File: config.mk
export PLATFORM = asap7
export DESIGN_NAME = multicycle_control_unit
export DESIGN_NICKNAME = d
export VERILOG_FILES = /design/src/rtl/multicycle_control_unit_pkg.sv /design/src/rtl/multicycle_control_unit_mem_wait_timer.sv /design/src/rtl/multicycle_control_unit.sv
export SDC_FILE = /design/constraint.sdc
export NUM_CORES = 1
export LEC_CHECK = 0
export BUFFER_PORTS_ARGS = -buffer_cell BUFx2_ASAP7_75t_R
export CAP_MARGIN = 40
export CORE_MARGIN = 2
export CORE_UTILIZATION = 51
export CORNER = TC
export DETAILED_ROUTE_END_ITERATION = 16
export PLACE_DENSITY = 0.78
export SLEW_MARGIN = 25
export SYNTH_ARGS = -nofsm -noshare
export SYNTH_HDL_FRONTEND = slang
export SYNTH_SLANG_ARGS = --single-unit
File: constraint.sdc
# times in ps, capacitances in fF
create_clock -name clk -period 399 [get_ports clk]
set_clock_uncertainty 15 [all_clocks]
set_input_delay 19.95 -clock clk [delete_from_list [all_inputs] [get_ports clk]]
set_output_delay 19.95 -clock clk [all_outputs]
set_load 10 [all_outputs]
File: src/rtl/multicycle_control_unit_pkg.sv
// Shared opcodes, FSM states and datapath select encodings for the multicycle RV32I control unit.
package multicycle_control_unit_pkg;

    localparam logic [6:0] OP_LOAD   = 7'b0000011;
    localparam logic [6:0] OP_STORE  = 7'b0100011;
    localparam logic [6:0] OP_RTYPE  = 7'b0110011;
    localparam logic [6:0] OP_ITYPE  = 7'b0010011;
    localparam logic [6:0] OP_JAL    = 7'b1101111;
    localparam logic [6:0] OP_JALR   = 7'b1100111;
    localparam logic [6:0] OP_BRANCH = 7'b1100011;
    localparam logic [6:0] OP_AUIPC  = 7'b0010111;
    localparam logic [6:0] OP_LUI    = 7'b0110111;
    localparam logic [6:0] OP_FENCE  = 7'b0001111;
    localparam logic [6:0] OP_SYSTEM = 7'b1110011;

    typedef enum logic [4:0] {
        S_FETCH     = 5'd0,
        S_DECODE    = 5'd1,
        S_JALR_ADDR = 5'd2,
        S_MEMADR    = 5'd3,
        S_MEMREAD   = 5'd4,
        S_MEMWB     = 5'd5,
        S_MEMWRITE  = 5'd6,
        S_EXECUTER  = 5'd7,
        S_EXECUTEI  = 5'd8,
        S_EXECUTEM  = 5'd9,
        S_ALUWB     = 5'd10,
        S_JAL       = 5'd11,
        S_JALR      = 5'd12,
        S_BRANCH    = 5'd13,
        S_AUIPC     = 5'd14,
        S_LUI       = 5'd15,
        S_TRAP      = 5'd16
    } state_t;

    typedef enum logic [1:0] {
        CAUSE_ILLEGAL = 2'b00,
        CAUSE_ECALL   = 2'b01,
        CAUSE_EBREAK  = 2'b10,
        CAUSE_BUS_ERR = 2'b11
    } trap_cause_t;

    localparam logic [1:0] PC_SRC_ALU    = 2'b00;
    localparam logic [1:0] PC_SRC_ALUOUT = 2'b01;
    localparam logic [1:0] PC_SRC_TRAP   = 2'b10;

    localparam logic [1:0] ALUOP_ADD    = 2'b00;
    localparam logic [1:0] ALUOP_BRANCH = 2'b01;
    localparam logic [1:0] ALUOP_FUNCT  = 2'b10;
    localparam logic [1:0] ALUOP_MULDIV = 2'b11;

    localparam logic [1:0] SRC_A_PC   = 2'b00;
    localparam logic [1:0] SRC_A_RS1  = 2'b01;
    localparam logic [1:0] SRC_A_ZERO = 2'b10;

    localparam logic [1:0] SRC_B_RS2  = 2'b00;
    localparam logic [1:0] SRC_B_FOUR = 2'b01;
    localparam logic [1:0] SRC_B_IMM  = 2'b10;

endpackage

File: src/rtl/multicycle_control_unit_mem_wait_timer.sv
// Saturating wait-state counter; flags the last cycle a memory access may stall before a bus error.
module multicycle_control_unit_mem_wait_timer #(
    parameter int unsigned TIMER_WIDTH  = 8,
    parameter int unsigned WAIT_TIMEOUT = 16
) (
    input  logic clk,
    input  logic reset,
    input  logic count_en,
    input  logic clear,
    output logic timeout
);

    localparam logic [TIMER_WIDTH-1:0] LIMIT =
        TIMER_WIDTH'((WAIT_TIMEOUT == 0) ? 0 : WAIT_TIMEOUT - 1);

    logic [TIMER_WIDTH-1:0] count;

    always_ff @(posedge clk) begin
        if (!reset) begin
            count <= '0;
        end else if (clear) begin
            count <= '0;
        end else if (count_en && (count != '1)) begin
            count <= count + TIMER_WIDTH'(1);
        end
    end

    assign timeout = (WAIT_TIMEOUT != 0) && count_en && (count == LIMIT);

endmodule

File: src/rtl/multicycle_control_unit.sv
// Multicycle RV32I control FSM with memory handshake, optional M-extension path, traps and retire pulse.
module multicycle_control_unit
    import multicycle_control_unit_pkg::*;
#(
    parameter bit          MEM_HANDSHAKE = 1'b1,
    parameter int unsigned WAIT_TIMEOUT  = 16,
    parameter bit          ENABLE_MULDIV = 1'b1,
    parameter int unsigned TIMER_WIDTH   = 8
) (
    input  logic       clk,
    input  logic       reset,
    input  logic [6:0] instruction_opcode,
    input  logic       funct7_m,
    input  logic       funct12_ebreak,
    input  logic       mem_ready,
    input  logic       muldiv_done,
    output logic       pc_write_cond,
    output logic       pc_write,
    output logic       lorD,
    output logic       memory_read,
    output logic       memory_write,
    output logic       memory_to_reg,
    output logic       ir_write,
    output logic       is_immediate,
    output logic       reg_write,
    output logic [1:0] pc_source,
    output logic [1:0] aluop,
    output logic [1:0] alu_src_a,
    output logic [1:0] alu_src_b,
    output logic       muldiv_start,
    output logic       trap,
    output logic [1:0] trap_cause,
    output logic       instr_retired
);

    state_t      state, next_state;
    trap_cause_t cause_q, next_cause;
    logic        md_started;
    logic        rdy, wait_en, timeout;

    assign rdy     = mem_ready || !MEM_HANDSHAKE;
    assign wait_en = reset && !rdy &&
                     (state == S_FETCH || state == S_MEMREAD || state == S_MEMWRITE);

    multicycle_control_unit_mem_wait_timer #(
        .TIMER_WIDTH (TIMER_WIDTH),
        .WAIT_TIMEOUT(WAIT_TIMEOUT)
    ) u_timer (
        .clk     (clk),
        .reset   (reset),
        .count_en(wait_en),
        .clear   (next_state != state),
        .timeout (timeout)
    );

    always_ff @(posedge clk) begin
        if (!reset) begin
            state      <= S_FETCH;
            cause_q    <= CAUSE_ILLEGAL;
            md_started <= 1'b0;
        end else begin
            state      <= next_state;
            cause_q    <= next_cause;
            md_started <= (state == S_EXECUTEM) && (next_state == S_EXECUTEM);
        end
    end

    always_comb begin
        next_state    = S_FETCH;
        next_cause    = cause_q;
        pc_write_cond = 1'b0;
        pc_write      = 1'b0;
        lorD          = 1'b0;
        memory_read   = 1'b0;
        memory_write  = 1'b0;
        memory_to_reg = 1'b0;
        ir_write      = 1'b0;
        is_immediate  = 1'b0;
        reg_write     = 1'b0;
        pc_source     = PC_SRC_ALU;
        aluop         = ALUOP_ADD;
        alu_src_a     = SRC_A_PC;
        alu_src_b     = SRC_B_RS2;
        muldiv_start  = 1'b0;
        trap          = 1'b0;
        trap_cause    = 2'b00;
        instr_retired = 1'b0;
        // While reset is low every output stays at its zero default.
        if (reset) begin
            case (state)
                S_FETCH: begin
                    memory_read = 1'b1;
                    alu_src_b   = SRC_B_FOUR;
                    next_state  = S_FETCH;
                    if (rdy) begin
                        ir_write   = 1'b1;
                        pc_write   = 1'b1;
                        next_state = (instruction_opcode == OP_JALR) ? S_JALR_ADDR : S_DECODE;
                    end else if (timeout) begin
                        next_state = S_TRAP;
                        next_cause = CAUSE_BUS_ERR;
                    end
                end
                S_DECODE: begin
                    alu_src_b  = SRC_B_IMM;
                    next_state = S_TRAP;
                    next_cause = CAUSE_ILLEGAL;
                    case (instruction_opcode)
                        OP_LOAD, OP_STORE: next_state = S_MEMADR;
                        OP_RTYPE: begin
                            if (funct7_m && ENABLE_MULDIV) next_state = S_EXECUTEM;
                            else if (!funct7_m)            next_state = S_EXECUTER;
                        end
                        OP_ITYPE:  next_state = S_EXECUTEI;
                        OP_JAL:    next_state = S_JAL;
                        OP_BRANCH: next_state = S_BRANCH;
                        OP_AUIPC:  next_state = S_AUIPC;
                        OP_LUI:    next_state = S_LUI;
                        OP_FENCE: begin
                            next_state    = S_FETCH;
                            instr_retired = 1'b1;
                        end
                        OP_SYSTEM: next_cause = funct12_ebreak ? CAUSE_EBREAK : CAUSE_ECALL;
                        default: ;
                    endcase
                end
                S_JALR_ADDR: begin
                    alu_src_a  = SRC_A_RS1;
                    alu_src_b  = SRC_B_IMM;
                    next_state = S_JALR;
                end
                S_JALR: begin
                    alu_src_b    = SRC_B_FOUR;
                    pc_write     = 1'b1;
                    pc_source    = PC_SRC_ALUOUT;
                    is_immediate = 1'b1;
                    next_state   = S_ALUWB;
                end
                S_MEMADR: begin
                    alu_src_a  = SRC_A_RS1;
                    alu_src_b  = SRC_B_IMM;
                    next_state = (instruction_opcode == OP_LOAD) ? S_MEMREAD : S_MEMWRITE;
                end
                S_MEMREAD: begin
                    memory_read = 1'b1;
                    lorD        = 1'b1;
                    next_state  = S_MEMREAD;
                    if (rdy) begin
                        next_state = S_MEMWB;
                    end else if (timeout) begin
                        next_state = S_TRAP;
                        next_cause = CAUSE_BUS_ERR;
                    end
                end
                S_MEMWB: begin
                    reg_write     = 1'b1;
                    memory_to_reg = 1'b1;
                    instr_retired = 1'b1;
                end
                S_MEMWRITE: begin
                    memory_write = 1'b1;
                    lorD         = 1'b1;
                    next_state   = S_MEMWRITE;
                    if (rdy) begin
                        instr_retired = 1'b1;
                        next_state    = S_FETCH;
                    end else if (timeout) begin
                        next_state = S_TRAP;
                        next_cause = CAUSE_BUS_ERR;
                    end
                end
                S_EXECUTER: begin
                    alu_src_a  = SRC_A_RS1;
                    aluop      = ALUOP_FUNCT;
                    next_state = S_ALUWB;
                end
                S_EXECUTEI: begin
                    alu_src_a    = SRC_A_RS1;
                    alu_src_b    = SRC_B_IMM;
                    aluop        = ALUOP_FUNCT;
                    is_immediate = 1'b1;
                    next_state   = S_ALUWB;
                end
                S_EXECUTEM: begin
                    alu_src_a    = SRC_A_RS1;
                    aluop        = ALUOP_MULDIV;
                    muldiv_start = !md_started;
                    next_state   = muldiv_done ? S_ALUWB : S_EXECUTEM;
                end
                S_ALUWB: begin
                    reg_write     = 1'b1;
                    instr_retired = 1'b1;
                end
                S_JAL: begin
                    alu_src_b  = SRC_B_FOUR;
                    pc_write   = 1'b1;
                    pc_source  = PC_SRC_ALUOUT;
                    next_state = S_ALUWB;
                end
                S_BRANCH: begin
                    alu_src_a     = SRC_A_RS1;
                    aluop         = ALUOP_BRANCH;
                    pc_write_cond = 1'b1;
                    pc_source     = PC_SRC_ALUOUT;
                    instr_retired = 1'b1;
                end
                S_AUIPC: begin
                    alu_src_b  = SRC_B_IMM;
                    next_state = S_ALUWB;
                end
                S_LUI: begin
                    alu_src_a  = SRC_A_ZERO;
                    alu_src_b  = SRC_B_IMM;
                    next_state = S_ALUWB;
                end
                S_TRAP: begin
                    trap       = 1'b1;
                    trap_cause = cause_q;
                    pc_write   = 1'b1;
                    pc_source  = PC_SRC_TRAP;
                end
                default: next_state = S_FETCH;
            endcase
        end
    end

endmodule

==> flow_metrics.py, run 1 <==
metrics = {
    "floorplan": {
        "coreArea_um2": 43.39,
        "num_rows": 24,
        "io_pins": 35,
        "die-area_um2": 115.8,
        "die_y_um": 10.76,
        "dieWidth_um": 10.76,
        "initial_utilization": 0.5373,
    },
    "drt": {
        "initialDrtViolationCount": 41,
        "m2_length_um": 197,
        "dr.max_layer_used": "M5",
        "vias_per_cell": 7.037,
        "vias": 2069,
        "final_antenna_net_count": 0,
        "dr.pass1.iters": 2,
        "wl_m3_um": 247,
        "wl_um": 529,
        "wl_m4_um": 65,
        "drcViolationCount": 0,
        "wire_per_inst_um": 1.799,
    },
    "pwr": {
        "p_sw_frac": 0.3508,
        "peakVddDrop_mv": 0.9499,
        "leakagePower_nw": 28.09,
        "total_power_mw": 0.1188,
        "p_per_area_nw_per_um2": 4268,
        "p_int_mw": 0.07712,
        "switchingPower_mw": 0.04169,
        "power_frac_seq": 0.425,
        "combPwrFrac": 0.335,
        "power_frac_clock": 0.240,
    },
    "critical_path": {
        "reg2reg_to": "u_timer.count[2]",
        "cp_max_fo": 10,
        "r2r_cells": 7,
        "worstSetupPathType": "register to register",
        "endpoint_kind": "register",
        "start_kind": "register",
        "worst_ep_arrival_time_ps": 391,
        "rrSetupSlack_ps": 26,
        "crit_required_ps": 417,
        "r2r_start": "state[3]",
    },
    "timing": {
        "setup_violations": 0,
        "hold_violations": 0,
        "fmax_mhz": 2681,
        "fin_ws_ps": 26.02,
        "tightest_slew_ps": 83.43,
        "maxSlewHeadroom": 0.7393,
        "rsz0062_at_grt": "no",
        "period_minus_slack_ps": 373.0,
        "maxSlewViolCount": 0,
        "final.period_utilization": 0.9348,
        "fin_setup_tns_ps": 0,
    },
    "yosys": {
        "yosysSeqAreaShare": 0.2001,
        "synth_top_area_frac": 0.2001,
        "ys_warn_count": 1,
        "yosysUniqueCellTypes": 33,
        "synthesis.nets": 219,
        "yosysTopAreaCell": "DFFHQNx1",
        "ys_seq_elements": 16,
        "synthFlopType": "DFFHQNx1",
        "synthArstFlopShare": 0,
        "synthCells": 206,
        "syn_area_per_cell_um2": 0.1132,
        "synth_area_leaders": "DFFHQNx1 (20%), AND2x2 (7.9%), AND3x1 (6.8%)",
        "synth_area_um2": 23.31,
    },
    "layout": {
        "fin_area_um2": 27.85,
        "diodes": 0,
        "layout_commonest_cell": "BUFx2",
        "areaGrowthSynthToFinish_pct": 19.45,
        "layout_common_cells": "BUFx2 (41), AND2x2 (21), INVx1 (20)",
        "layout-drive-gt1-share": 0.4715,
        "nets": 260,
    },
    "clock_network": {
        "cts.sinks": 16,
        "path_clk_slew_ps": 32,
        "cts_inserted_buffers": 3,
        "cts_setup_buffers": 0,
        "ctsHoldBuffers": 4,
        "clockBufferDepth": 2,
        "clk_latency_ps": 46,
        "cts_root_buffer": "BUFx2",
        "htree_num_levels": 1,
        "cts_resized": 0,
        "cts_tree": "done",
    },
    "grt": {
        "grt_pass1_wl_um": 847,
        "grt_max_degree": 22,
        "grt_pass1_vias": 1896,
        "grt_usage": 0.05600,
        "overflow": 0,
    },
    "placed_design": {
        "place.gp.congestion": 0.5344,
        "io_buffers": 34,
        "dp_hpwl_um": 438.5,
        "place_area_um2": 27.22,
        "dp_slack_ps": 25.27,
    },
    "job": {
        "cap_viol_max_count": 0,
    },
    "hold_path": {
        "hold_end": "state[0]",
        "whs_path_depth": 4,
        "hold_path.class": "input port to register",
        "hp-start": "muldiv_done",
    },
    "status": {
        "status": "finished, final reports clean",
    },
}
critical path, stage by stage, from the launching register on:
cell and delay, ps:
DFFHQNx1 91, AND3x1 44, AND3x1 39, AND2x2 27
AO32x1 32, OR3x1 22, AND5x2 47, AND5x2 43
cell families (layout without fill, tap and decap cells):
kind of cell,after synthesis,count (layout),synth area share
and+or+nand+nor,101,101,0.4346
DFF,16,16,0.2001
xor gates and xnor gates,7,7,0.04878
AOI/OAI and AO/OA,47,47,0.2314
buffers and inverters,35,75,0.08505
worst max-delay path by stage:
stage                          start               end  depth (start not counted)
floorplan           u_timer.count[0]  u_timer.count[6]                          8
global placement    u_timer.count[1]  u_timer.count[6]                          7
detailed placement  u_timer.count[1]  u_timer.count[6]                          7
CTS                 u_timer.count[1]  u_timer.count[6]                          7
global route                state[3]  u_timer.count[2]                          7
finish                      state[3]  u_timer.count[2]                          7
routing by layer:
| metal | up-vias | global-route usage |
|---|---|---|
| M3 | 147 | 0.1116 |
| M6 | 0 | 0 |
| M5 | 0 | 0.01319 |
| M4 | 30 | 0.02777 |
| M7 | - | 0 |
| M1 | 828 | - |
| M2 | 1064 | 0.1186 |
cells in the mapped netlist (2+ instances only):
cell type / instances
AND2x2: 21
AND3x1: 18
AND4x1: 7
AND4x2: 7
AND5x1: 3
AND5x2: 2
AO21x1: 13
AO221x1: 2
AO32x1: 4
AOI21x1: 3
BUFx2: 14
DFFHQNx1: 16
INVx1: 20
NAND2x1: 10
NOR2x1: 8
NOR3x1: 3
OA211x2: 6
OA21x2: 10
OA31x2: 2
OAI21x1: 4
OR2x2: 4
OR3x1: 7
OR4x1: 6
OR5x1: 3
XNOR2x2: 3
XOR2x2: 3
metrics by stage:
stage	instances	hold WS (ps)	util
2_1_floorplan	206	14.27	-
3_3_place_gp	286	36.41	0.6274
3_5_place_dp	286	36.66	0.6274
4_1_cts	294	2.639	0.6418
5_1_grt	294	2.659	0.6418
6_report	294	2.634	0.6418
registers in the layout, indices dropped and copies added (netlist names):
register	cells
u_timer.count	8
cause_q	2
state	5
md_started	1
power groups by stage:
stage / registers (mW) / clock network, mW / logic, mW
2_1_floorplan: 0.0519 / 0 / 0.0322
4_1_cts: 0.0505 / 0.0288 / 0.0399
5_1_grt: 0.0506 / 0.0299 / 0.0414
6_report: 0.0505 / 0.0285 / 0.0398
3_5_place_dp: 0.0526 / 0 / 0.0392
3_3_place_gp: 0.0526 / 0 / 0.0392
layout make-up:
cell class / instances / area [µm²]
fillers: 263 / 15.54
clock buffers: 4 / 0.3353
well taps: 48 / 1.400
flip-flops and latches: 16 / 4.666
inverters: 20 / 0.8748
multi-input cells: 155 / 16.66
repair buffers: 51 / 3.907
No activity file was read; power rests on OpenSTA's default activity.
==> run 2: changes to the inputs <==
- REMOVE_ABC_BUFFERS: unset -> 1
==> flow_metrics.py, run 2 (synthesized netlist as in run 1, its figures left out) <==
metrics = {
    "status": {
        "status": "finished, final reports clean",
    },
    "clock_network": {
        "clk_latency_ps": 46,
        "clockBufferDepth": 2,
        "cts_resized": 0,
        "cts_root_buffer": "BUFx2",
        "cts_inserted_buffers": 3,
        "cts_tree": "done",
        "cts.sinks": 16,
        "cts_setup_buffers": 0,
        "htree_num_levels": 1,
        "path_clk_slew_ps": 33,
    },
    "timing": {
        "hold_slack_ps": 5.216,
        "period_minus_slack_ps": 382.4,
        "maxSlewViolCount": 0,
        "rsz0062_at_grt": "no",
        "maxSlewHeadroom": 0.7549,
        "tightest_slew_ps": 78.43,
        "final.period_utilization": 0.9584,
        "hold_violations": 0,
        "setup_violations": 0,
        "fmax_mhz": 2615,
    },
    "hold_path": {
        "hold_path.class": "input port to register",
        "whs_path_depth": 4,
    },
    "drt": {
        "wl_m4_um": 54,
        "vias_per_cell": 7.078,
        "wire_per_inst_um": 1.803,
        "vias": 2088,
        "drcViolationCount": 0,
        "initialDrtViolationCount": 42,
        "wl_um": 532,
        "wl_m3_um": 246,
        "m2_length_um": 210,
        "dr.pass1.iters": 4,
        "final_antenna_net_count": 0,
    },
    "layout": {
        "nets": 261,
        "largestRegisters": "u_timer.count: 8 flops, state: 5 flops, cause_q: 2 flops",
        "areaGrowthSynthToFinish_pct": 19.83,
        "multi_input_area_um2": 16.66,
        "layout_commonest_cell": "BUFx2",
        "largest_register": "u_timer.count",
        "fillers": 268,
        "largest_reg_flops": 8,
        "regArea_um2": 4.666,
        "layout_common_cells": "BUFx2 (41), AND2x2 (21), INVx1 (20)",
        "layout-drive-gt1-share": 0.4737,
        "final-instance-count-excl-fill": 295,
        "diodes": 0,
    },
    "job": {
        "cap_viol_max_count": 0,
    },
    "critical_path": {
        "crit_buf_inv": 0,
        "crit_path_frequent_cell": "AND5x2",
        "cp_slowest_stage_delay_ps": 65,
        "start_kind": "register",
        "cp_cell_sequence": "OR4x2, OR4x1, OR5x1, AO32x1, OAI21x1, AND5x2, AND5x2",
        "cp_max_fo": 8,
        "path_delay_family": "simple AND/OR/NAND/NOR gates",
        "endpoint_kind": "register",
        "crit_required_ps": 419,
        "r2r_cells": 7,
        "slowest_stage": "DFFHQNx1",
        "cp.depth": 7,
        "worst_ep_arrival_time_ps": 402,
        "worstSetupPathType": "register to register",
    },
    "placed_design": {
        "io_buffers": 34,
        "place.gp.congestion": 0.5425,
        "dp_hpwl_um": 432.8,
        "dp.cells": 287,
    },
    "floorplan": {
        "dieWidth_um": 10.76,
        "num_rows": 24,
        "coreArea_um2": 43.39,
        "initial_utilization": 0.5373,
        "die-area_um2": 115.8,
        "die_y_um": 10.76,
        "io_pins": 35,
    },
    "grt": {
        "overflow": 0,
        "grt_pass1_wl_um": 855,
        "grt_max_degree": 22,
        "grt_pass1_vias": 1833,
        "grt_usage": 0.05638,
    },
    "pwr": {
        "leakagePower_nw": 28.33,
        "peakVddDrop_mv": 1.162,
        "p_per_area_nw_per_um2": 4253,
    },
}
-- run 2: changes by cell type in the layout (fill, tap and decap cells not counted), sizes merged --
cell | previous run | this run
BUF | 55 | 56
-- run 2: report_power, final --
part / switching [mW] / internal (mW)
clock: 0.0163 / 0.0123
sequential: 0.00176 / 0.0489
combinational: 0.0238 / 0.0157
-- run 2: cell type report --
cell class,count,share of cell area
Tap cell,48,0.05010
Multi-Input combinational cell,155,0.5966
Clock buffer,4,0.01200
Sequential cell,16,0.1670
Timing Repair Buffer,52,0.1430
Inverter,20,0.03132
-- run 2: tightest hold or removal path, cell delays in order --
cell and delay (ps):
BUFx2 13, BUFx2 19, OAI21x1 9, OA21x2 23
-- run 2: metal layers --
layer  up-vias  part of all wire  global-route usage
M1         829                 -                   -
M2        1092              0.39              0.1324
M3         147              0.46              0.1078
M4          20              0.10             0.01282
M5           0             0.039             0.01978
M6           0                 0                   0
M7           -                 0                   0
-- run 2: path summary, 6_finish.rpt --
path,from,endpoint,slack [ps]
worst max register to register,u_timer.count[1],u_timer.count[2],17
worst min register to register,cause_q[1],cause_q[1],67
worst min-delay path,muldiv_done,state[0],5
worst max-delay path,u_timer.count[1],u_timer.count[2],17
-- run 2: what timing repair did --
action	in CTS	in global routing
endpoints found under the setup margin	0	0
hold buffers	4	0
endpoints found under the hold margin	4	0
-- run 2: per-stage QoR --
step | area (µm²) | total power [mW] | utilization | setup TNS, ps | worst slack, ps
after floorplan | 22.21 | 0.08130 | - | -287.2 | -36.63
after global placement | 27.31 | 0.09156 | 0.6294 | 0 | 21.34
after detailed placement | 27.31 | 0.09168 | 0.6294 | 0 | 17.01
after CTS | 27.94 | 0.1186 | 0.6438 | 0 | 19.48
after global routing | 27.94 | 0.1219 | 0.6438 | 0 | 7.639
final | 27.94 | 0.1188 | 0.6438 | 0 | 16.60
==> run 3: changes to the inputs <==
- CORE_UTILIZATION: 51 -> 45
- PLACE_DENSITY: 0.78 -> 0.71
==> flow_metrics.py, run 3 (synthesized netlist as in run 1, its figures left out) <==
metrics = {
    "clock_network": {
        "cts_resized": 0,
        "htree_num_levels": 1,
        "cts_inserted_buffers": 3,
        "path_clk_slew_ps": 33,
        "cts_tree": "done",
        "cts_root_buffer": "BUFx2",
        "clockBufferDepth": 2,
        "clk_latency_ps": 46,
        "cts.sinks": 16,
    },
    "critical_path": {
        "cp.depth": 7,
        "slowest_stage": "OR5x1",
        "crit_required_ps": 419,
        "cp_max_fo": 8,
        "crit_buf_inv": 0,
        "path_delay_family": "simple AND/OR/NAND/NOR gates",
        "start_kind": "register",
        "worst_ep_arrival_time_ps": 410,
        "rrSetupSlack_ps": 9,
        "worstSetupPathType": "register to register",
        "endpoint_kind": "register",
        "cp_slowest_stage_delay_ps": 61,
        "cp_cell_sequence": "OR4x2, OR4x1, OR5x1, OA211x2, OA21x2, XNOR2x1, AND4x2",
        "r2r_cells": 7,
    },
    "placed_design": {
        "io_buffers": 34,
        "place.gp.congestion": 0.5528,
        "dp_hpwl_um": 433.6,
    },
    "floorplan": {
        "die_y_um": 11.20,
        "die-area_um2": 125.4,
        "coreArea_um2": 50.04,
        "dieWidth_um": 11.20,
        "io_pins": 35,
        "num_rows": 26,
        "initial_utilization": 0.4659,
    },
    "drt": {
        "final_antenna_net_count": 0,
        "drcViolationCount": 0,
        "wl_m4_um": 48,
        "vias": 2050,
        "initialDrtViolationCount": 42,
        "dr.max_layer_used": "M5",
        "vias_per_cell": 6.811,
        "dr.pass1.iters": 3,
        "wl_m3_um": 249,
        "wl_um": 533,
        "wire_per_inst_um": 1.771,
        "m2_length_um": 209,
    },
    "layout": {
        "layout_commonest_cell": "BUFx2",
        "areaGrowthSynthToFinish_pct": 21.08,
        "nets": 263,
        "largestRegisters": "u_timer.count: 8 flops, state: 5 flops, cause_q: 2 flops",
        "fillers": 304,
        "diodes": 0,
        "largest_register": "u_timer.count",
        "layout_common_cells": "BUFx2 (41), AND2x2 (21), INVx1 (20)",
        "largest_reg_flops": 8,
        "layout-drive-gt1-share": 0.4779,
    },
    "timing": {
        "final.period_utilization": 0.9765,
        "hold_slack_ps": 2.715,
        "maxSlewViolCount": 0,
        "hold_violations": 0,
        "maxSlewHeadroom": 0.8021,
        "fmax_mhz": 2567,
        "period_minus_slack_ps": 389.6,
        "tightest_slew_ps": 63.31,
        "setup_violations": 0,
    },
    "grt": {
        "overflow": 0,
        "grt_pass1_vias": 1835,
        "grt_pass1_wl_um": 873,
        "grt_usage": 0.05201,
        "grt_max_degree": 22,
    },
    "pwr": {
        "leakagePower_nw": 28.75,
        "p_per_area_nw_per_um2": 4223,
        "total_power_mw": 0.1192,
        "peakVddDrop_mv": 0.9868,
    },
    "status": {
        "status": "finished, final reports clean",
    },
    "job": {
        "cap_viol_max_count": 0,
    },
    "hold_path": {
        "whs_path_depth": 4,
        "hold_path.class": "input port to register",
    },
}
==> run 3: path summary, 6_finish.rpt <==
kind	from	end
hold reg to reg	cause_q[1]	cause_q[1]
setup / recovery	u_timer.count[2]	u_timer.count[6]
hold / removal	muldiv_done	state[0]
setup reg to reg	u_timer.count[2]	u_timer.count[6]
==> run 3: report_power, final <==
group | internal [mW] | total [mW] | switching, mW | leakage, nW
clock network | 0.0123 | 0.0291 | 0.0168 | 0.341
registers | 0.0489 | 0.0502 | 0.00130 | 3.52
logic | 0.0157 | 0.0399 | 0.0242 | 24.9
==> run 3: worst min-delay path, cell delays in order <==
cell     delay [ps]
BUFx2            13
BUFx2            18
OAI21x1           8
OA21x2           23
==> run 3: metrics by stage <==
| stage | instances | TNS, ps | setup slack [ps] | utilization | instance area (µm²) |
|---|---|---|---|---|---|
| 3_3_place_gp | 292 | 0 | 9.615 | 0.5498 | 27.51 |
| 2_1_floorplan | 191 | -287.2 | -36.63 | - | 22.21 |
| 4_1_cts | 300 | 0 | 6.301 | 0.5624 | 28.14 |
| 6_report | 301 | 0 | 9.382 | 0.5641 | 28.23 |
| 5_1_grt | 301 | -0.2097 | -0.2097 | 0.5641 | 28.23 |
| 3_5_place_dp | 292 | 0 | 5.104 | 0.5498 | 27.51 |
==> run 3: metal layers <==
| metal | vias up | global-route usage |
|---|---|---|
| M1 | 833 | - |
| M2 | 1087 | 0.1183 |
| M3 | 106 | 0.1020 |
| M4 | 24 | 0.01290 |
| M5 | 0 | 0.01825 |
| M6 | 0 | 0 |
| M7 | - | 0 |
==> run 3: final cells by class <==
type                    count  area [µm²]  share of cell area
well taps                  52       1.516             0.05372
repair buffers             54       4.170              0.1477
multi-input cells         155       16.66              0.5904
flip-flops and latches     16       4.666              0.1653
inverters                  20      0.8748             0.03099
clock buffers               4      0.3353             0.01188
==> run 3: what timing repair did <==
action | 4_1_cts | 5_1_grt
setup endpoints to repair | 0 | 8
hold buffers | 4 | 0
setup buffers | 0 | 1
endpoints found under the hold margin | 3 | 0
